Note: the PDK is modified. The flow below ran on IHP SG13G2 with a modified .lib file, in which the cells' delays, pin capacitances and power were randomly rescaled. The results are therefore not those of the original IHP SG13G2. The other PDK files (.lef, .gds, wire RC) are unchanged.

--- src/rtl/serial_frame_rx.sv ---
// -----------------------------------------------------------------------------
// serial_frame_rx
//
// Framed serial receiver. Samples a start/data/parity/stop framed bitstream
// (MSB first) on clock edges qualified by i_bit_en, checks even parity and the
// stop bit, and presents each good word on a valid/ready output port.
//
// Parameters
//   DWIDTH     data bits per frame (4..16)
//   PARITY_EN  1: an even-parity bit follows the data; 0: no parity bit
//
// Ports
//   i_clk      system clock, rising edge
//   i_rstn     asynchronous active-low reset
//   i_bit_en   bit strobe; i_ser_in is sampled only when this is 1
//   i_ser_in   serial line, idles high
//   o_par_out  received word, held while o_valid is high
//   o_valid    word available
//   i_ready    consumer accepts the word
//   o_par_err  one-cycle pulse: frame failed the parity check
//   o_frm_err  one-cycle pulse: stop bit sampled as 0
//   o_overrun  one-cycle pulse: good frame dropped because output was full
//   o_busy     high whenever the receiver is not idle
// -----------------------------------------------------------------------------
module serial_frame_rx #(
  parameter int DWIDTH    = 8,
  parameter bit PARITY_EN = 1'b1
) (
  input  logic              i_clk,
  input  logic              i_rstn,
  input  logic              i_bit_en,
  input  logic              i_ser_in,
  output logic [DWIDTH-1:0] o_par_out,
  output logic              o_valid,
  input  logic              i_ready,
  output logic              o_par_err,
  output logic              o_frm_err,
  output logic              o_overrun,
  output logic              o_busy
);

  localparam int CW = $clog2(DWIDTH);

  typedef enum logic [2:0] {
    S_IDLE,
    S_DATA,
    S_PARITY,
    S_STOP,
    S_WAIT_IDLE
  } state_t;

  state_t            state_reg,   state_next;
  logic [CW-1:0]     cnt_reg,     cnt_next;
  logic [DWIDTH-1:0] shift_reg,   shift_next;
  logic              par_ok_reg,  par_ok_next;
  logic [DWIDTH-1:0] out_reg,     out_next;
  logic              valid_reg,   valid_next;
  logic              par_err_reg, par_err_next;
  logic              frm_err_reg, frm_err_next;
  logic              ovr_reg,     ovr_next;

  always_ff @(posedge i_clk or negedge i_rstn) begin
    if (!i_rstn) begin
      state_reg   <= S_IDLE;
      cnt_reg     <= '0;
      shift_reg   <= '0;
      par_ok_reg  <= 1'b1;
      out_reg     <= '0;
      valid_reg   <= 1'b0;
      par_err_reg <= 1'b0;
      frm_err_reg <= 1'b0;
      ovr_reg     <= 1'b0;
    end else begin
      state_reg   <= state_next;
      cnt_reg     <= cnt_next;
      shift_reg   <= shift_next;
      par_ok_reg  <= par_ok_next;
      out_reg     <= out_next;
      valid_reg   <= valid_next;
      par_err_reg <= par_err_next;
      frm_err_reg <= frm_err_next;
      ovr_reg     <= ovr_next;
    end
  end

  always_comb begin
    state_next   = state_reg;
    cnt_next     = cnt_reg;
    shift_next   = shift_reg;
    par_ok_next  = par_ok_reg;
    out_next     = out_reg;
    valid_next   = valid_reg;
    // Pulses default low so they last exactly one clock whatever the strobe rate.
    par_err_next = 1'b0;
    frm_err_next = 1'b0;
    ovr_next     = 1'b0;

    // Handshake runs on every edge, strobed or not. A load in STOP below
    // overrides this, keeping o_valid high with the new word.
    if (valid_reg && i_ready) begin
      valid_next = 1'b0;
    end

    if (i_bit_en) begin
      unique case (state_reg)
        S_IDLE: begin
          if (!i_ser_in) begin
            state_next  = S_DATA;
            cnt_next    = '0;
            shift_next  = '0;
            // Without a parity bit the check trivially passes.
            par_ok_next = 1'b1;
          end
        end

        S_DATA: begin
          shift_next = {shift_reg[DWIDTH-2:0], i_ser_in};
          cnt_next   = cnt_reg + 1'b1;
          if (cnt_reg == CW'(DWIDTH - 1)) begin
            state_next = PARITY_EN ? S_PARITY : S_STOP;
          end
        end

        S_PARITY: begin
          // Even parity: XOR over data and parity bit must be 0.
          par_ok_next = ~((^shift_reg) ^ i_ser_in);
          state_next  = S_STOP;
        end

        S_STOP: begin
          if (!i_ser_in) begin
            // Framing error wins over parity; wait for the line to go high
            // so a held-low break is not seen as repeated start bits.
            frm_err_next = 1'b1;
            state_next   = S_WAIT_IDLE;
          end else begin
            state_next = S_IDLE;
            if (!par_ok_reg) begin
              par_err_next = 1'b1;
            end else if (!valid_reg || i_ready) begin
              out_next   = shift_reg;
              valid_next = 1'b1;
            end else begin
              ovr_next = 1'b1;
            end
          end
        end

        S_WAIT_IDLE: begin
          if (i_ser_in) begin
            state_next = S_IDLE;
          end
        end

        default: state_next = S_IDLE;
      endcase
    end
  end

  assign o_par_out = out_reg;
  assign o_valid   = valid_reg;
  assign o_par_err = par_err_reg;
  assign o_frm_err = frm_err_reg;
  assign o_overrun = ovr_reg;
  assign o_busy    = (state_reg != S_IDLE);

endmodule

--- config.mk ---
export PLATFORM = ihp-sg13g2
export DESIGN_NAME = serial_frame_rx
export DESIGN_NICKNAME = d
export VERILOG_FILES = /design/src/rtl/serial_frame_rx.sv
export SDC_FILE = /design/constraint.sdc
export NUM_CORES = 1
export LEC_CHECK = 0
export ABC_CLOCK_PERIOD_IN_PS = 1300
export BUFFER_PORTS_ARGS = -buffer_cell sg13g2_buf_2
export CAP_MARGIN = 25
export CORE_MARGIN = 25
export CORE_UTILIZATION = 32
export CTS_BUF_LIST = sg13g2_buf_8
export DETAILED_ROUTE_END_ITERATION = 12
export HOLD_SLACK_MARGIN = 0.1
export LIB_FILES = /design/modified/sg13g2_stdcell_typ_1p20V_25C.lib
export PLACE_DENSITY_LB_ADDON = 0.08
export SLEW_MARGIN = 10
export SYNTH_ARGS = -nofsm -noshare
export SYNTH_HDL_FRONTEND = slang
export SYNTH_SLANG_ARGS = --single-unit
--- constraint.sdc ---
create_clock -name i_clk -period 1.3 [get_ports i_clk]
set_clock_uncertainty 0.15 [all_clocks]
set_input_delay 0.13 -clock i_clk [delete_from_list [all_inputs] [get_ports i_clk]]
set_output_delay 0.13 -clock i_clk [all_outputs]
set_load 0.03 [all_outputs]
--- ihp-sg13g2_excerpts/config.mk ---
# From ihp-sg13g2/config.mk (excerpt)
# A value set with ?= is a default, which the design's own settings replace.
export DONT_USE_CELLS += \
sg13g2_lgcp_1 \
sg13g2_sighold \
sg13g2_slgcp_1 \
sg13g2_dfrbp_2
export IO_PLACER_V ?= Metal2
export IO_PLACER_H ?= Metal3
export CORE_MARGIN ?= 17.5
export PLACE_DENSITY ?= 0.65
export MIN_ROUTING_LAYER    ?= Metal2
export MAX_ROUTING_LAYER    ?= Metal5
--- ihp-sg13g2_excerpts/tech.lef ---
# From ihp-sg13g2/lef/sg13g2_tech.lef (excerpt)
LAYER Metal1
  TYPE ROUTING ;
  DIRECTION HORIZONTAL ;
  PITCH 0.42 ;
  WIDTH 0.16 ;
END Metal1
LAYER Metal2
  TYPE ROUTING ;
  DIRECTION VERTICAL ;
  PITCH 0.48 ;
  WIDTH 0.20 ;
END Metal2
LAYER Metal3
  TYPE ROUTING ;
  DIRECTION HORIZONTAL ;
  PITCH 0.42 ;
  WIDTH 0.20 ;
END Metal3
LAYER Metal4
  TYPE ROUTING ;
  DIRECTION VERTICAL ;
  PITCH 0.48 ;
  WIDTH 0.20 ;
END Metal4
LAYER Metal5
  TYPE ROUTING ;
  DIRECTION HORIZONTAL ;
  PITCH 0.42 ;
  WIDTH 0.20 ;
END Metal5
# From ihp-sg13g2/lef/sg13g2_stdcell.lef (excerpt)
SITE CoreSite
  CLASS CORE ;
  SIZE 0.48 BY 3.78 ;
END CoreSite
--- ihp-sg13g2_excerpts/setRC.tcl ---
# From ihp-sg13g2/setRC.tcl (excerpt)
# kohm/um and pF/um, for estimates until the routed wires are extracted.
set_layer_rc -layer Metal2 -resistance 2.53519E-03 -capacitance 1.69121E-04
set_layer_rc -layer Metal3 -resistance 1.54329E-03 -capacitance 1.82832E-04
set_layer_rc -layer Metal4 -resistance 6.31424E-04 -capacitance 1.66454E-04
set_layer_rc -layer Metal5 -resistance 6.84051E-04 -capacitance 8.57431E-05
set_wire_rc -signal -resistance 2.07259E-03 -capacitance 1.73072E-04
set_wire_rc -clock -resistance 2.48603E-03 -capacitance 1.44812E-04
--- ihp-sg13g2_excerpts/modified/cells.lib ---
/* modified .lib: these are not the original PDK's values */
/* An excerpt, not the whole library; the values are the modified ones that the flow read. It holds,
   for a selection of cell families, the type with the most total area after synthesis of the first
   run. Some cells of the worst setup path after layout of the first run are included. Delay tables
   are given for some arcs of that path, cut to the rows and columns near its slews and loads. Where
   several tables fit an arc's edges, the slowest sets its delay; tables that set no delay on this
   path are left out. The other tables are samples, cut to their first index points. Other cells,
   attributes and tables are omitted. */
/* /design/modified/sg13g2_stdcell_typ_1p20V_25C.lib (modified) */
library (sg13g2_stdcell_typ_1p20V_25C) {
  delay_model : table_lookup;
  capacitive_load_unit (1,pf);
  leakage_power_unit : "1pW";
  time_unit : "1ns";
  voltage_unit : "1V";
  input_threshold_pct_fall : 50;
  input_threshold_pct_rise : 50;
  nom_voltage : 1.2;
  output_threshold_pct_fall : 50;
  output_threshold_pct_rise : 50;
  slew_lower_threshold_pct_fall : 20;
  slew_lower_threshold_pct_rise : 20;
  slew_upper_threshold_pct_fall : 80;
  slew_upper_threshold_pct_rise : 80;
  power_lut_template (POWER_7x7ds1) {
    variable_1 : input_transition_time;
    variable_2 : total_output_net_capacitance;
  }
  lu_table_template (TIMING_DELAY_7x7ds1) {
    variable_1 : input_net_transition;
    variable_2 : total_output_net_capacitance;
  }
  power_lut_template (passive_POWER_7x1ds1) {
    variable_1 : input_transition_time;
  }
  cell (sg13g2_a22oi_1) {
    area : 10.8486;
    cell_leakage_power : 84.7077;
    pin (Y) {
      direction : "output";
      function : "!((A1*A2)+(B1*B2))";
      max_capacitance : 0.3;
      timing () {
        related_pin : "A2";
        timing_sense : negative_unate;
        timing_type : combinational;
        when : "(A1 * B1)";
        cell_fall (TIMING_DELAY_7x7ds1) {
          index_1 ("0.0186, 0.0966");
          index_2 ("0.001, 0.0234, 0.039");
          values ( \
            "0.0498338, 0.147653, 0.213783", \
            "0.0809282, 0.186105, 0.252649" \
          );
        }
      }
    }
    pin (A1) {
      direction : "input";
      capacitance : 0.00391055;
      rise_capacitance : 0.00388152;
      fall_capacitance : 0.00393958;
    }
    pin (A2) {
      direction : "input";
      capacitance : 0.00390057;
      rise_capacitance : 0.0039653;
      fall_capacitance : 0.00383586;
    }
    pin (B1) {
      direction : "input";
      capacitance : 0.00382772;
      rise_capacitance : 0.00400056;
      fall_capacitance : 0.00365488;
    }
    pin (B2) {
      direction : "input";
      capacitance : 0.00379939;
      rise_capacitance : 0.00387928;
      fall_capacitance : 0.00371952;
    }
  }
  cell (sg13g2_and2_1) {
    area : 9.072;
    cell_leakage_power : 104.584;
    pin (X) {
      direction : "output";
      function : "(A*B)";
      max_capacitance : 0.3;
      timing () {
        related_pin : "A";
        timing_sense : positive_unate;
        timing_type : combinational;
        cell_rise (TIMING_DELAY_7x7ds1) {
          index_1 ("0.0186, 0.0966");
          index_2 ("0.001, 0.0234, 0.039");
          values ( \
            "0.0470712, 0.0959082, 0.126937", \
            "0.0699259, 0.119454, 0.150429" \
          );
        }
      }
    }
    pin (A) {
      direction : "input";
      capacitance : 0.00325448;
      rise_capacitance : 0.00325679;
      fall_capacitance : 0.00325215;
    }
    pin (B) {
      direction : "input";
      capacitance : 0.00324623;
      rise_capacitance : 0.00331456;
      fall_capacitance : 0.00317791;
    }
  }
  cell (sg13g2_buf_2) {
    area : 9.072;
    pin (X) {
      direction : "output";
      function : "A";
      max_capacitance : 0.6;
      timing () {
        related_pin : "A";
        timing_sense : positive_unate;
        timing_type : combinational;
        cell_rise (TIMING_DELAY_7x7ds1) {
          index_1 ("0.0186, 0.0966, 0.174, 0.3294");
          index_2 ("0.001, 0.0468");
          values ( \
            "0.0465367, 0.104748", \
            "0.077612, 0.13672", \
            "0.0977184, 0.158056", \
            "0.126817, 0.190665" \
          );
        }
      }
    }
    pin (A) {
      direction : "input";
      capacitance : 0.00332646;
      rise_capacitance : 0.00338201;
      fall_capacitance : 0.00327091;
    }
  }
  cell (sg13g2_buf_4) {
    area : 14.5152;
    cell_leakage_power : 121.447;
    pin (X) {
      direction : "output";
      function : "A";
      max_capacitance : 1.2;
    }
    pin (A) {
      direction : "input";
      capacitance : 0.00470173;
      rise_capacitance : 0.00490118;
      fall_capacitance : 0.00450229;
    }
  }
  cell (sg13g2_dfrbpq_1) {
    area : 48.9888;
    cell_leakage_power : 224.627;
    pin (Q) {
      direction : "output";
      function : "IQ";
      max_capacitance : 0.3;
      timing () {
        related_pin : "CLK";
        timing_sense : non_unate;
        timing_type : rising_edge;
        cell_rise (TIMING_DELAY_7x7ds1) {
          index_1 ("0.0186, 0.0966, 0.174");
          index_2 ("0.001, 0.0234, 0.039");
          values ( \
            "0.0969134, 0.137365, 0.164221", \
            "0.120207, 0.161015, 0.187943", \
            "0.136122, 0.176855, 0.203776" \
          );
        }
      }
    }
    pin (CLK) {
      direction : "input";
      capacitance : 0.00384986;
      rise_capacitance : 0.0041274;
      fall_capacitance : 0.00352605;
      internal_power () {
        rise_power (passive_POWER_7x1ds1) {
          index_1 ("0.0186, 0.0966, 0.174");
          values ( \
            "0.0132562, 0.0127926, 0.0128243" \
          );
        }
      }
    }
    pin (D) {
      direction : "input";
      capacitance : 0.00197327;
      rise_capacitance : 0.00195925;
      fall_capacitance : 0.00198731;
    }
    pin (RESET_B) {
      direction : "input";
      capacitance : 0.00707046;
      rise_capacitance : 0.00708426;
      fall_capacitance : 0.00705895;
    }
    ff (IQ,IQN) {
      clear : "RESET_B'";
      clocked_on : "CLK";
      next_state : "D";
    }
  }
  cell (sg13g2_dlygate4sd3_1) {
    area : 16.3296;
    pin (X) {
      direction : "output";
      function : "A";
      max_capacitance : 0.3;
      timing () {
        related_pin : "A";
        timing_sense : positive_unate;
        timing_type : combinational;
        cell_rise (TIMING_DELAY_7x7ds1) {
          index_1 ("0.0186, 0.0966, 0.174");
          index_2 ("0.001, 0.0234, 0.039");
          values ( \
            "0.286392, 0.351053, 0.388272", \
            "0.320105, 0.384797, 0.42195", \
            "0.345009, 0.409632, 0.446947" \
          );
        }
      }
    }
    pin (A) {
      direction : "input";
      capacitance : 0.00190722;
      rise_capacitance : 0.00188361;
      fall_capacitance : 0.00193084;
    }
  }
  cell (sg13g2_inv_1) {
    area : 5.4432;
    cell_leakage_power : 42.2121;
    pin (Y) {
      direction : "output";
      function : "!(A)";
      max_capacitance : 0.3;
      timing () {
        related_pin : "A";
        timing_sense : negative_unate;
        timing_type : combinational;
        cell_rise (TIMING_DELAY_7x7ds1) {
          index_1 ("0.0186, 0.0966, 0.174");
          index_2 ("0.001, 0.0234");
          values ( \
            "0.0150122, 0.0619747", \
            "0.0290784, 0.0929867", \
            "0.0361053, 0.117552" \
          );
        }
        cell_fall (TIMING_DELAY_7x7ds1) {
          index_1 ("0.0186, 0.0966");
          index_2 ("0.001, 0.0234, 0.039");
          values ( \
            "0.0145152, 0.0526682, 0.0778238", \
            "0.0289695, 0.0860305, 0.113502" \
          );
        }
      }
    }
    pin (A) {
      direction : "input";
      capacitance : 0.00375636;
      rise_capacitance : 0.00382415;
      fall_capacitance : 0.00368858;
    }
  }
  cell (sg13g2_mux2_1) {
    area : 18.144;
    cell_leakage_power : 179.827;
    pin (X) {
      direction : "output";
      function : "(!S*A0)+(S*A1)";
      max_capacitance : 0.3;
      timing () {
        related_pin : "A0";
        timing_sense : positive_unate;
        timing_type : combinational;
        cell_rise (TIMING_DELAY_7x7ds1) {
          index_1 ("0.0186, 0.0966");
          index_2 ("0.001, 0.0234, 0.039");
          values ( \
            "0.0552114, 0.104564, 0.135585", \
            "0.0800298, 0.129615, 0.160704" \
          );
        }
      }
      internal_power () {
        related_pin : "S";
        rise_power (POWER_7x7ds1) {
          index_1 ("0.0186, 0.0966");
          index_2 ("0.001, 0.0234");
          values ( \
            "0.00853216, 0.00888993", \
            "0.0084463, 0.00878593" \
          );
        }
      }
    }
    pin (A0) {
      direction : "input";
      capacitance : 0.00283616;
      rise_capacitance : 0.00287947;
      fall_capacitance : 0.00279284;
    }
    pin (A1) {
      direction : "input";
      capacitance : 0.0029423;
      rise_capacitance : 0.00298544;
      fall_capacitance : 0.00289917;
    }
    pin (S) {
      direction : "input";
      capacitance : 0.00515132;
      rise_capacitance : 0.00519852;
      fall_capacitance : 0.00510411;
    }
  }
  cell (sg13g2_nand2_1) {
    area : 7.2576;
    cell_leakage_power : 30.8733;
    pin (Y) {
      direction : "output";
      function : "!(A*B)";
      max_capacitance : 0.3;
      timing () {
        related_pin : "A";
        timing_sense : negative_unate;
        timing_type : combinational;
        cell_rise (TIMING_DELAY_7x7ds1) {
          index_1 ("0.0186, 0.0966, 0.174");
          index_2 ("0.001, 0.0234");
          values ( \
            "0.0154482, 0.059065", \
            "0.0297198, 0.0880688", \
            "0.0368419, 0.111049" \
          );
        }
      }
    }
    pin (A) {
      direction : "input";
      capacitance : 0.00308795;
      rise_capacitance : 0.00313257;
      fall_capacitance : 0.00304332;
    }
    pin (B) {
      direction : "input";
      capacitance : 0.00318659;
      rise_capacitance : 0.00331275;
      fall_capacitance : 0.00306041;
    }
  }
  cell (sg13g2_nor2b_2) {
    area : 12.7008;
    cell_leakage_power : 133.609;
    pin (Y) {
      direction : "output";
      function : "!(A+!B_N)";
      max_capacitance : 0.6;
      timing () {
        related_pin : "A";
        timing_sense : negative_unate;
        timing_type : combinational;
        cell_rise (TIMING_DELAY_7x7ds1) {
          index_1 ("0.0186, 0.0966, 0.174");
          index_2 ("0.001, 0.0468, 0.078");
          values ( \
            "0.029493, 0.160241, 0.246808", \
            "0.0492531, 0.194153, 0.280855", \
            "0.0592351, 0.226389, 0.314327" \
          );
        }
      }
    }
    pin (A) {
      direction : "input";
      capacitance : 0.00623882;
      rise_capacitance : 0.00641078;
      fall_capacitance : 0.00606686;
    }
    pin (B_N) {
      direction : "input";
      capacitance : 0.00294852;
      rise_capacitance : 0.00299752;
      fall_capacitance : 0.00289951;
    }
  }
  cell (sg13g2_o21ai_1) {
    area : 9.072;
    cell_leakage_power : 48.1232;
    pin (Y) {
      direction : "output";
      function : "!((A1+A2)*B1)";
      max_capacitance : 0.3;
      timing () {
        related_pin : "A1";
        timing_sense : negative_unate;
        timing_type : combinational;
        cell_rise (TIMING_DELAY_7x7ds1) {
          index_1 ("0.0186, 0.0966");
          index_2 ("0.001, 0.0234");
          values ( \
            "0.0701836, 0.234808", \
            "0.100116, 0.268834" \
          );
        }
      }
      internal_power () {
        related_pin : "B1";
        rise_power (POWER_7x7ds1) {
          index_1 ("0.0186, 0.0966, 0.174");
          index_2 ("0.001, 0.0234, 0.039");
          values ( \
            "0.0012946, 0.00168719, 0.00168136", \
            "0.00117737, 0.00150676, 0.00153655", \
            "0.00129071, 0.00139619, 0.00150042" \
          );
        }
      }
    }
    pin (A1) {
      direction : "input";
      capacitance : 0.00340527;
      rise_capacitance : 0.00349882;
      fall_capacitance : 0.00331171;
    }
    pin (A2) {
      direction : "input";
      capacitance : 0.00337401;
      rise_capacitance : 0.00356282;
      fall_capacitance : 0.0031852;
    }
    pin (B1) {
      direction : "input";
      capacitance : 0.00324173;
      rise_capacitance : 0.00333262;
      fall_capacitance : 0.00315084;
    }
  }
  cell (sg13g2_xnor2_1) {
    area : 14.5152;
    cell_leakage_power : 74.0115;
    pin (Y) {
      direction : "output";
      function : "!(A^B)";
      max_capacitance : 0.3;
      timing () {
        related_pin : "A";
        timing_sense : non_unate;
        timing_type : combinational;
        cell_rise (TIMING_DELAY_7x7ds1) {
          index_1 ("0.0186, 0.0966");
          index_2 ("0.001, 0.0234, 0.039");
          values ( \
            "0.0478686, 0.164045, 0.243185", \
            "0.0721053, 0.192353, 0.271814" \
          );
        }
      }
    }
    pin (A) {
      direction : "input";
      capacitance : 0.00607153;
      rise_capacitance : 0.00610738;
      fall_capacitance : 0.00603569;
    }
    pin (B) {
      direction : "input";
      capacitance : 0.00549537;
      rise_capacitance : 0.00551838;
      fall_capacitance : 0.00547237;
    }
  }
}
# results with the modified .lib
Word-level counts from Yosys, hierarchy flattened
Cells that the tools add are included.
- $add $sub $neg: 1
- $mul: 0
- div/mod/pow operators: 0
- $lt $le $gt $ge: 0
- equality and inequality tests: 8
- shift operators: 0
- multiplexer cells: 29
- bitwise logic cells: 2
- reductions and logical operators: 12
- operators by type and width (kind ; count):
    1-bit two-way mux ; 19
    8-bit case mux with 2 select lines ; 1
    3-bit two-way mux ; 5
    3-bit case mux with 5 select lines ; 1
    8-bit two-way mux ; 1
    8-bit parity ; 1
    3-bit by 2-bit == test with 1-bit output, second input constant ; 2
    3-bit == test, second input constant ; 2
    2-bit != test, second input constant ; 3
    3-bit case mux with 2 select lines ; 1
    3-bit AND reduction ; 2
    5-bit AND reduction ; 1
    4-bit AND reduction ; 1
    2-bit nonzero test ; 2
    3-bit by 1-bit adder with 3-bit output, second input constant ; 1
    3-bit by 1-bit == test with 1-bit output, second input constant ; 1
    3-bit zero test ; 1
    3-bit nonzero test ; 1
    1-bit case mux with 2 select lines ; 1
    1-bit logical AND ; 1
    1-bit zero test ; 1
    1-bit logical OR ; 1
    1-bit inverter ; 1
    1-bit bitwise XOR ; 1
- register bits after elaboration: 27
- latch bits: 0
- memory bits (writable): 0
- ROM bits: 0
- logic and storage cells: 61
- memories kept: 0

Longest topological paths before layout
Gate-level depths: netlist of the first run.
- depth after elaboration: 7
- depth in mapped cells: 6
- depth with buffers taken out: 5

Least setup slack after synthesis of the first run
OpenSTA, ideal clock, no wires.
- path kind: input to register
- start: input port i_bit_en
- end: register out_reg[0] (netlist: o_par_out[0])
- setup time: 0.074 ns
- arrival: 0.708 ns
- required time: 1.076 ns
- slack: 0.368 ns
- stages on the path: 6
- path through: nor2b_2 > and3_2 > nand3b_1 > nor2b_2 > buf_8 > mux2_1
- word-level cells in the longest chain between the ends: 1
- ends and longest elaborated chain (item ; line ; RTL):
    from (decl) ; 31 ; input logic i_bit_en,
    5-bit AND reduction (no source line) ; n/a ;
    to (signal assigned) ; 78 ; out_reg <= out_next;
    to (decl) ; 56 ; logic [DWIDTH-1:0] out_reg, out_next;
No other way between the ends.
A chain may end at the register's enable or synchronous reset.

Worst setup path in the final report of the first run
- start: input port i_ser_in
- end: register shift_reg[3]
- word-level cells in the longest chain between the ends: 2
- ends and longest elaborated chain (item ; line ; RTL):
    from (decl) ; 32 ; input logic i_ser_in,
    2-bit != test (no source line) ; n/a ;
    3-bit AND reduction (no source line) ; n/a ;
    to (signal assigned) ; 76 ; shift_reg <= shift_next;
    to (decl) ; 54 ; logic [DWIDTH-1:0] shift_reg, shift_next;
No other way between the ends.

Cells and area after synthesis of the first run, for the excerpt's cell types
- instances and area (cell type ; count ; area of all instances (µm²)):
    dfrbpq_1 ; 27 ; 1322.7
    mux2_1 ; 9 ; 163.3
    o21ai_1 ; 12 ; 108.9
    xnor2_1 ; 7 ; 101.6
    a22oi_1 ; 7 ; 75.9
    nand2_1 ; 8 ; 58.1
    inv_1 ; 10 ; 54.4
    nor2b_2 ; 3 ; 38.1
    buf_4 ; 2 ; 29.0
    and2_1 ; 2 ; 18.1
    other types (9) ; 18 ; 186.9
    total ; 105 ; 2157.1

Worst setup path after layout of the first run, arc by arc
Loads are pin plus wire capacitance. Wire resistance can move a delay away from a plain table lookup.
- path kind: input to register
- arrival at the input port: 0.1300 ns
- arcs (cell type ; pins ; edge in and out ; wire delay to the input (ns) ; input transition (ns) ; load (pF) ; cell delay (ns) ; arrival at the output (ns)):
    dlygate4sd3_1 ; A -> X ; rise -> rise ; 0.0000 ; 0.0001 ; 0.0041 ; 0.2873 ; 0.4173
    buf_2 ; A -> X ; rise -> rise ; 0.0000 ; 0.0318 ; 0.0356 ; 0.0956 ; 0.5130
    inv_1 ; A -> Y ; rise -> fall ; 0.0006 ; 0.0678 ; 0.0125 ; 0.0493 ; 0.5628
    o21ai_1 ; A1 -> Y ; fall -> rise ; 0.0001 ; 0.0387 ; 0.0201 ; 0.2193 ; 0.7822
    buf_2 ; A -> X ; rise -> rise ; 0.0002 ; 0.2374 ; 0.0431 ; 0.1658 ; 0.9482
    a22oi_1 ; A2 -> Y ; rise -> fall ; 0.0009 ; 0.0832 ; 0.0068 ; 0.1027 ; 1.0518
    inv_1 ; A -> Y ; fall -> rise ; 0.0001 ; 0.0803 ; 0.0031 ; 0.0318 ; 1.0837
- arrival: 1.0838 ns
- required time: 1.2042 ns
- slack: 0.1204 ns

# results with the modified .lib
==> metrics.txt, run 1 <==
I/O pin count=18; cell depth of the worst flop-to-flop path=6; clock latency at the later pin of the worst-skew pair=0.12 ns; largest net degree at the start of global routing=9; Final Non-Filler Cells=162; Pre-antenna DRT Iters=3; max-fanout violation count=0; vias=851; Final ANT Viol Nets=0; share of layout cells above drive strength 1=16.7%; layout overhead on the synthesized area=36.0%; cells along the critical path=dlygate4sd3_1 > buf_2 > inv_1 > o21ai_1 > buf_2 > a22oi_1 > inv_1; Gate Count Post-Synth=105; drt drc=0; core area=0.00648 sq mm; Initial DRC Count=41; Cell Area, Placed=0.00230 sq mm; Via density=5.25; top cells by area, synth=dfrbpq_1 (61%), mux2_1 (7.6%), o21ai_1 (5.0%), xnor2_1 (4.7%), a22oi_1 (3.5%); Max VDD drop=0.00701 V; cell row count=21; post-synth net total=110; routability cong.=0.495; RSZ-0062 raised after global routing=no; register area share after synthesis=61.3%; R2R setup slack=0.14 ns; antenna violations before repair=0; endpoints failing setup=0; top_reg_cell synth=dfrbpq_1; Yosys cell types=19; routed length on Metal2=1980 um; DR WL Metal4=16 um; Worst Setup SP=i_ser_in; post-route cell area=0.00293 sq mm; crit path kind=in2reg; R2R Path End=state_reg[1]; Final Hold Fails=0; synthesized cell area=0.00216 sq mm; Die W=132 um; GR Util All Layers=3.20%; PD cells=1160 mW/mm^2; routed length per instance=23.5 um; synth warn=1; first-pass GRT wire length=6150 um; post-synthesis average cell area=20.5 sq um; Worst EP required=1.20 ns; Clock transition at path regs=0.03 ns; die area=0.0175 sq mm; Worst setup SP type=primary input; max-slew violation count=0; post-CTS sizing=0; Max FO, Critical Path=8; crit path DAT=1.08 ns; post-detail-place hpwl=2590 um; H-tree Lvls=2; fmax=848 MHz; actual slew at the worst max-slew pin=0.249 ns; Die Span Y=132 um; CP max stage delay=0.29 ns; worst hold path class=reg2reg; placed cell count=125; gr ovfl total=0; Tapcells=0; CP max-delay cell=dlygate4sd3_1; TritonCTS Sinks=27; Pleak=128 nW; DR WL Metal3=1800 um; Diodes inserted=0; DRT Wirelength=3800 um; clk buf depth=2; Crit. End Element=register; TNS Setup=0 ns; max_slew headroom=90.1%; origin of the critical flop-to-flop path=state_reg[2]; max-cap violation count=0; final period utilization=90.7%; TritonCTS clock tree=built; Synth Register Bits=27; number of setup buffers added after CTS=0; Nets=168; Num CTS Buffers=5; IO Port Bufs=17; Yosys top cell area share=61.3%; crit path to=shift_reg[3]; starting density of the core=33.3%; top cells by count, synth=dfrbpq_1 (27), o21ai_1 (12), inv_1 (10), mux2_1 (9), nand2_1 (8); Post-Route Utilization=45.3%; fin crit period=1.18 ns; count leader, synth=dfrbpq_1; number of fill cells=395; vias in the first global route=934; outcome=finished, final reports clean; post-synth top area cell=dfrbpq_1; Clock Tree Root=buf_8
kinds of logic after synthesis:
group,Yosys count,synth area share (%)
buffers and inverters,13,4.96
XOR/XNOR,8,5.38
AO/OA/AOI/OAI,23,10.2
multiplexers,9,7.57
AND/OR/NAND/NOR,25,10.5
flip-flops,27,61.3
critical path, delay by kind of cell:
kind	cells	cell delay, ns
buf+inv	5	0.64
compound gates	2	0.32
worst min-delay path by stage:
stage,start,endpoint,slack (ns),cells past startpoint
after CTS,shift_reg[6],shift_reg[7],0.10,2
after floorplan,par_ok_reg,o_par_err,0.02,1
after global routing,shift_reg[6],shift_reg[7],0.11,2
after global placement,par_ok_reg,o_par_err,0.03,1
final,shift_reg[5],shift_reg[6],0.10,2
after detailed placement,par_ok_reg,o_par_err,0.03,1
routing by layer:
metal / GRT usage (%) / vias up / part of all wire, %
Metal1: - / 493 / -
Metal2: 7.89 / 356 / 52
Metal3: 5.21 / 2 / 47
Metal4: 0 / 0 / 0.42
Metal5: 0 / - / 0
cell usage in the layout, fill, tap and decap left out:
cell,n
a21oi_1,4
nor2b_2,3
inv_1,11
and3_2,1
buf_1,5
xor2_1,1
dlygate4sd3_1,31
nand3b_1,1
mux2_1,9
and2_1,2
dfrbpq_1,27
nand2b_1,2
buf_8,5
nor2_1,4
buf_2,18
nand3_1,3
xnor2_1,7
and3_1,1
a22oi_1,7
nand2_1,8
o21ai_1,12
repair_timing:
| item | CTS | global route |
|---|---|---|
| endpoints found under the setup margin | 0 | 0 |
| hold buffers | 31 | 0 |
| endpoints found under the hold margin | 24 | 0 |
report_power, final:
group	switching (mW)	total [mW]	internal (mW)
registers	0.139	1.93	1.79
logic	0.446	0.985	0.539
clock network	0.240	0.505	0.265
metrics by stage:
stage	power [mW]	hold WS (ns)	worst slack, ns
3_3_place_gp	2.63	0.0292	0.155
2_1_floorplan	2.43	0.0203	0.368
5_1_grt	3.57	0.109	0.0528
4_1_cts	3.43	0.103	0.109
3_5_place_dp	2.63	0.0316	0.119
6_report	3.42	0.102	0.120
cell type report:
type | instances | area (sq um) | area share, %
sequential | 27 | 1320 | 45.1
multi-input combinational | 65 | 728 | 24.8
timing repair buffer | 54 | 706 | 24.1
clock buffer | 5 | 118 | 4.02
inverter | 10 | 54.4 | 1.86
clock inverter | 1 | 5.44 | 0.186
(Power assumes the default switching activity.)
==> run 2, diff against run 1 <==
--- a/config.mk
+++ b/config.mk
@@ -5,13 +5,13 @@
 export SDC_FILE = /design/constraint.sdc
 export NUM_CORES = 1
 export LEC_CHECK = 0
-export ABC_CLOCK_PERIOD_IN_PS = 1300
-export BUFFER_PORTS_ARGS = -buffer_cell sg13g2_buf_2
+export ABC_CLOCK_PERIOD_IN_PS = 980
 export CAP_MARGIN = 25
 export CORE_MARGIN = 25
 export CORE_UTILIZATION = 32
 export CTS_BUF_LIST = sg13g2_buf_8
 export DETAILED_ROUTE_END_ITERATION = 12
+export DONT_BUFFER_PORTS = 1
 export HOLD_SLACK_MARGIN = 0.1
 export LIB_FILES = /design/modified/sg13g2_stdcell_typ_1p20V_25C.lib
 export PLACE_DENSITY_LB_ADDON = 0.08
==> constraint.sdc (replaced) <==
create_clock -name i_clk -period 0.98 [get_ports i_clk]
set_clock_uncertainty 0.15 [all_clocks]
set_input_delay 0.098 -clock i_clk [delete_from_list [all_inputs] [get_ports i_clk]]
set_output_delay 0.098 -clock i_clk [all_outputs]
set_load 0.03 [all_outputs]
# results with the modified .lib
==> metrics.txt, run 2 (same netlist as run 1, synthesis figures left out) <==
cell depth of the worst flop-to-flop path=4 (-2); Logic pwr share=23.8% (-5.0 points); max-slew violation count=0 (unchanged); post-detail-place hpwl=2460 um (-5.2%); fmax=1100 MHz; actual slew at the worst max-slew pin=0.164 ns (-0.0847 ns); RSZ-0062 raised after global routing=no; Tapcells=0 (unchanged); Clock transition at path regs=0.03 ns (about the same); Die W=132 um (unchanged); fin crit period=0.911 ns; crit path kind=reg2reg; antenna violations before repair=0 (unchanged); Nets=143 (-15%); H-tree Lvls=2 (unchanged); Max VDD drop=0.00732 V (+4.5%); TNS Setup=0 ns (unchanged); Crit. End Element=register; register share of total power=60.7% (+4.3 points); Die Span Y=132 um (unchanged); switching fraction of total power=24.4% (+0.23 points); gr ovfl total=0 (unchanged); crit path DAT=0.81 ns (-0.27 ns); commonest non-fill, non-tap cell in the layout=dfrbpq_1; clock latency at the later pin of the worst-skew pair=0.13 ns (about the same); worst hold path class=in2reg; failing checks=hold timing, fanout limit; PD cells=1610 mW/mm^2 (+38%); max-fanout violation count=1 (+1); starting density of the core=33.3% (unchanged); Final ANT Viol Nets=0 (unchanged); Num CTS Buffers=5 (unchanged); TritonCTS Sinks=27 (unchanged); most frequent cells in the layout=dfrbpq_1 (26), dlygate4sd3_1 (21), o21ai_1 (12), inv_1 (11), mux2_1 (9); IO Port Bufs=0 (-17); largest net degree at the start of global routing=28 (+19); vias=823 (-3.3%); share of layout cells above drive strength 1=11.7% (-5.0 points); DR WL Metal4=13 um (-19%); hold_ws=-0.107 ns (-0.209 ns); clock power share=15.5% (+0.7 points); Cell Area, Placed=0.00218 sq mm (-5.4%); vias in the first global route=918 (-1.7%); endpoints failing setup=0 (unchanged); post-route cell area=0.00270 sq mm (-7.9%); sw power=1.06 mW (+28%); first-pass GRT wire length=5800 um (-5.6%); core area=0.00648 sq mm (unchanged); GR Util All Layers=3.08% (-0.13 points); Max FO, Critical Path=4 (-4); I/O pin count=18 (unchanged); max-cap violation count=0 (unchanged); Via density=6.01 (+14%); final period utilization=92.9%; Diodes inserted=0 (unchanged); Pre-antenna DRT Iters=4 (+1); TritonCTS clock tree=built; DR top layer=Metal4; layout overhead on the synthesized area=25.2%; drt drc=0 (unchanged); Final Hold Fails=6 (+6); hold path depth=1 (-1); number of setup buffers added after CTS=0 (unchanged); clk buf depth=2 (unchanged); Worst setup SP type=register; DRT Wirelength=3550 um (-6.6%); cell row count=21 (unchanged); max_slew headroom=93.5% (+3.4 points); Pleak=136 nW (+6.6%); Worst EP required=0.87 ns (-0.33 ns); Initial DRC Count=37 (-9.8%); Clock Tree Root=buf_8; number of fill cells=387 (-2.0%); Final Non-Filler Cells=137 (-15%); DR WL Metal3=1800 um (-0.33%); outcome=complete, but fails checks; placed cell count=109 (-13%); die area=0.0175 sq mm (unchanged); Internal=3.29 mW (+27%); routed length per instance=25.9 um (+10%); routed length on Metal2=1740 um (-12%); routability cong.=0.495 (unchanged); R2R setup slack=0.07 ns (-0.07 ns)
==> run 2: changes by cell type in the layout (fill, tap and decap cells not counted), sizes merged <==
cell         previous run  this run
buf                    28        13
dlygate4sd3            31        21
==> run 2: what timing repair did <==
| item | in CTS | in global routing |
|---|---|---|
| endpoints found under the setup margin | 0 | 3 |
| hold buffers | 19 | 5 |
| hold endpoints to repair | 47 | 39 |
| resized for setup | 0 | 3 |
==> run 2: final cells by class <==
class                   count  area [sq um]  area share, %
inverters                  10          54.4           2.01
clock inverters             1          5.44          0.201
clock buffers               5           118           4.37
repair buffers             29           466           17.3
multi-input cells          65           733           27.1
flip-flops and latches     27          1320           49.0
==> run 2: power by group through the flow <==
stage	clock [mW]	combinational, mW	sequential, mW
3_3_place_gp	0	0.676	2.69
3_5_place_dp	0	0.676	2.69
6_report	0.673	1.03	2.64
2_1_floorplan	0	0.570	2.66
5_1_grt	0.728	1.14	2.69
4_1_cts	0.686	0.975	2.65
==> run 2: metal layers <==
| metal | GRT usage, % | vias up |
|---|---|---|
| Metal5 | 0 | - |
| Metal4 | 0 | 0 |
| Metal3 | 5.68 | 4 |
| Metal2 | 6.71 | 375 |
| Metal1 | - | 444 |
==> run 2: worst paths after layout <==
kind | end | from
setup / recovery | state_reg[0] | state_reg[2]
hold / removal | o_par_err | i_ser_in
setup reg to reg | state_reg[0] | state_reg[2]
hold reg to reg | o_par_err | par_ok_reg
min in group asynchronous | shift_reg[3] | i_rstn
max in group asynchronous | shift_reg[0] | i_rstn
==> run 2: critical path: stages, from the launching register on <==
cell           delay [ns]
dfrbpq_2             0.12
nor2b_2              0.07
o21ai_1              0.08
dlygate4sd3_1        0.33
a21oi_1              0.08
==> run 2: stage by stage <==
step | hold slack, ns | util, % | power [mW] | setup slack, ns
floorplan | 0.00815 | - | 3.23 | 0.0802
global placement | 0.0196 | 33.7 | 3.36 | 0.0455
detailed placement | 0.0227 | 33.7 | 3.37 | 0.0404
CTS | -0.109 | 40.4 | 4.31 | 0.0155
global route | -0.105 | 41.7 | 4.55 | 0.0128
finish | -0.107 | 41.7 | 4.35 | 0.0691
==> run 3, diff against run 2 <==
--- a/config.mk
+++ b/config.mk
@@ -6,12 +6,12 @@
 export NUM_CORES = 1
 export LEC_CHECK = 0
 export ABC_CLOCK_PERIOD_IN_PS = 980
+export BUFFER_PORTS_ARGS = -buffer_cell sg13g2_buf_2
 export CAP_MARGIN = 25
 export CORE_MARGIN = 25
 export CORE_UTILIZATION = 32
 export CTS_BUF_LIST = sg13g2_buf_8
 export DETAILED_ROUTE_END_ITERATION = 12
-export DONT_BUFFER_PORTS = 1
 export HOLD_SLACK_MARGIN = 0.1
 export LIB_FILES = /design/modified/sg13g2_stdcell_typ_1p20V_25C.lib
 export PLACE_DENSITY_LB_ADDON = 0.08
# results with the modified .lib
==> metrics.txt, run 3 (same netlist as run 1, synthesis figures left out) <==
routed length on Metal2=1920 um (+11%); Initial DRC Count=38 (+2.7%); Final ANT Viol Nets=0 (unchanged); Metal2 Use GR=7.71% (+1.0 points); crit path kind=in2reg; IO Port Bufs=17 (+17); fmax=1090 MHz (-0.53%); Pleak=124 nW (-8.7%); max_slew headroom=93.2% (-0.26 points); antenna violations before repair=0 (unchanged); clock latency at the later pin of the worst-skew pair=0.12 ns (about the same); first-pass GRT wire length=6530 um (+13%); largest net degree at the start of global routing=9 (-68%); share of layout cells above drive strength 1=19.4% (+7.7 points); Diodes inserted=0 (unchanged); routed length per instance=22.8 um (-12%); CP max stage delay=0.29 ns (-0.04 ns); Via density=5.63 (-6.3%); Die W=132 um (unchanged); Hold Buf Count CTS=33 (+14); TritonCTS clock tree=built; Most Used Layer, Global Route=Metal2; actual slew at the worst max-slew pin=0.170 ns (+0.00648 ns); Nets=176 (+23%); vias=957 (+16%); vias in the first global route=1,069 (+16%); hold_ws=-0.00932 ns (+0.0977 ns); failing checks=hold timing; Worst EP required=0.88 ns (about the same); Logic pwr share=30.2% (+6.4 points); crit path DAT=0.82 ns (about the same); TritonCTS Sinks=27 (unchanged); endpoints failing setup=0 (unchanged); Clock Tree Root=buf_8; DR WL Metal3=1890 um (+5.2%); sw power=1.11 mW (+4.3%); core area=0.00648 sq mm (unchanged); register share of total power=55.3% (-5.4 points); cell row count=21 (unchanged); Internal=3.50 mW (+6.3%); max-fanout violation count=0 (-1); most frequent cells in the layout=dlygate4sd3_1 (32), dfrbpq_1 (26), buf_2 (20), o21ai_1 (12), inv_1 (11); number of fill cells=385 (-0.52%); drt drc=0 (unchanged); post-route cell area=0.00304 sq mm (+12%); GR Util All Layers=3.35% (+0.27 points); die area=0.0175 sq mm (unchanged); Max FO, Critical Path=8 (+4); fin crit period=0.916 ns (+0.00488 ns); Num CTS Buffers=5 (unchanged); H-tree Lvls=2 (unchanged); DRT Wirelength=3870 um (+9.0%); commonest non-fill, non-tap cell in the layout=dlygate4sd3_1; Cell Area, Placed=0.00239 sq mm (+9.5%); DR WL Metal4=59 um (+350%); cells along the critical path=dlygate4sd3_1 > buf_2 > nand2b_1 > nor2b_2 > buf_8 > mux2_1; Max VDD drop=0.00838 V (+14%); max-slew violation count=0 (unchanged); post-detail-place hpwl=2620 um (+6.6%); I/O pin count=18 (unchanged); RSZ-0062 raised after global routing=no; max-cap violation count=0 (unchanged); clk buf depth=2 (unchanged); Crit. End Element=register; outcome=complete, but fails checks; Worst setup SP type=primary input; final period utilization=93.4% (+0.50 points); GR Util Metal4=0% (unchanged); worst hold path class=in2reg; grt Metal3 use=5.86% (+0.18 points); switching fraction of total power=24.0% (-0.35 points); Pre-antenna DRT Iters=4 (unchanged); layout overhead on the synthesized area=40.8%; CP max-delay cell=dlygate4sd3_1; PD cells=1520 mW/mm^2 (-5.8%); Final Hold Fails=1 (-5); Clock transition at path regs=0.03 ns (about the same); clock power share=14.5% (-1.0 points); routability cong.=0.494 (-0.10%); TNS Setup=0 ns (unchanged); gr ovfl total=0 (unchanged); Die Span Y=132 um (unchanged); starting density of the core=33.3% (unchanged); Tapcells=0 (unchanged)
-- run 3: cell count changes in the layout (fill, tap and decap cells not counted) --
cell | before | now
buf_2 | 2 | 20
buf_1 | 3 | 7
a21oi_2 | 1 | 0
dlygate4sd3_1 | 21 | 32
buf_16 | 1 | 0
a21oi_1 | 3 | 4
buf_4 | 1 | 2
-- run 3: path summary, 6_finish.rpt --
path / startpoint / end / slack, ns / cells past startpoint
min reg2reg: o_valid / o_overrun / 0.06 / 2
min: i_ser_in / o_par_err / -0.009 / 2
min in group asynchronous: i_rstn / shift_reg[4] / 0.29 / 2
max: i_ready / o_par_out[3] / 0.06 / 6
max in group asynchronous: i_rstn / par_ok_reg / 0.18 / 3
max reg2reg: state_reg[2] / o_par_out[3] / 0.09 / 6
-- run 3: worst max-delay path: cells and delay by family --
kind,cells,cell delay (ns)
multiplexers,1,0.11
buffers and inverters,3,0.44
AND/OR/NAND/NOR,2,0.18
-- run 3: what timing repair did --
action	CTS	global route
endpoints found under the hold margin	24	4
setup buffers	0	0
gates resized for setup	0	2
endpoints found under the setup margin	0	11
-- run 3: through the flow --
step | instances | util [%] | total power, mW | worst slack, ns
6_report | 170 | 46.9 | 4.60 | 0.0643
5_1_grt | 170 | 46.9 | 4.83 | 0.00547
4_1_cts | 171 | 47.1 | 4.63 | 0.00892
3_5_place_dp | 132 | 36.9 | 3.52 | 0.0185
3_3_place_gp | 132 | 36.9 | 3.51 | 0.0228
2_1_floorplan | 105 | - | 3.23 | 0.0802
-- run 3: power by group through the flow --
stage | combinational [mW] | sequential, mW | clock [mW]
6_report | 1.39 | 2.54 | 0.669
5_1_grt | 1.53 | 2.58 | 0.722
4_1_cts | 1.40 | 2.54 | 0.682
3_5_place_dp | 0.913 | 2.61 | 0
3_3_place_gp | 0.909 | 2.60 | 0
2_1_floorplan | 0.570 | 2.66 | 0
-- run 3: cell type report --
class	count	area, sq um	area share (%)
clock inverter	1	5.44	0.179
inverter	10	54.4	1.79
multi-input combinational	65	728	24.0
clock buffer	5	118	3.88
sequential	27	1320	43.6
timing repair buffer	62	807	26.6
-- run 3: routing by layer --
| layer | share of wire [%] | vias to the layer above |
|---|---|---|
| Metal1 | - | 513 |
| Metal4 | 1.5 | 0 |
| Metal2 | 50 | 430 |
| Metal3 | 49 | 14 |
| Metal5 | 0 | - |
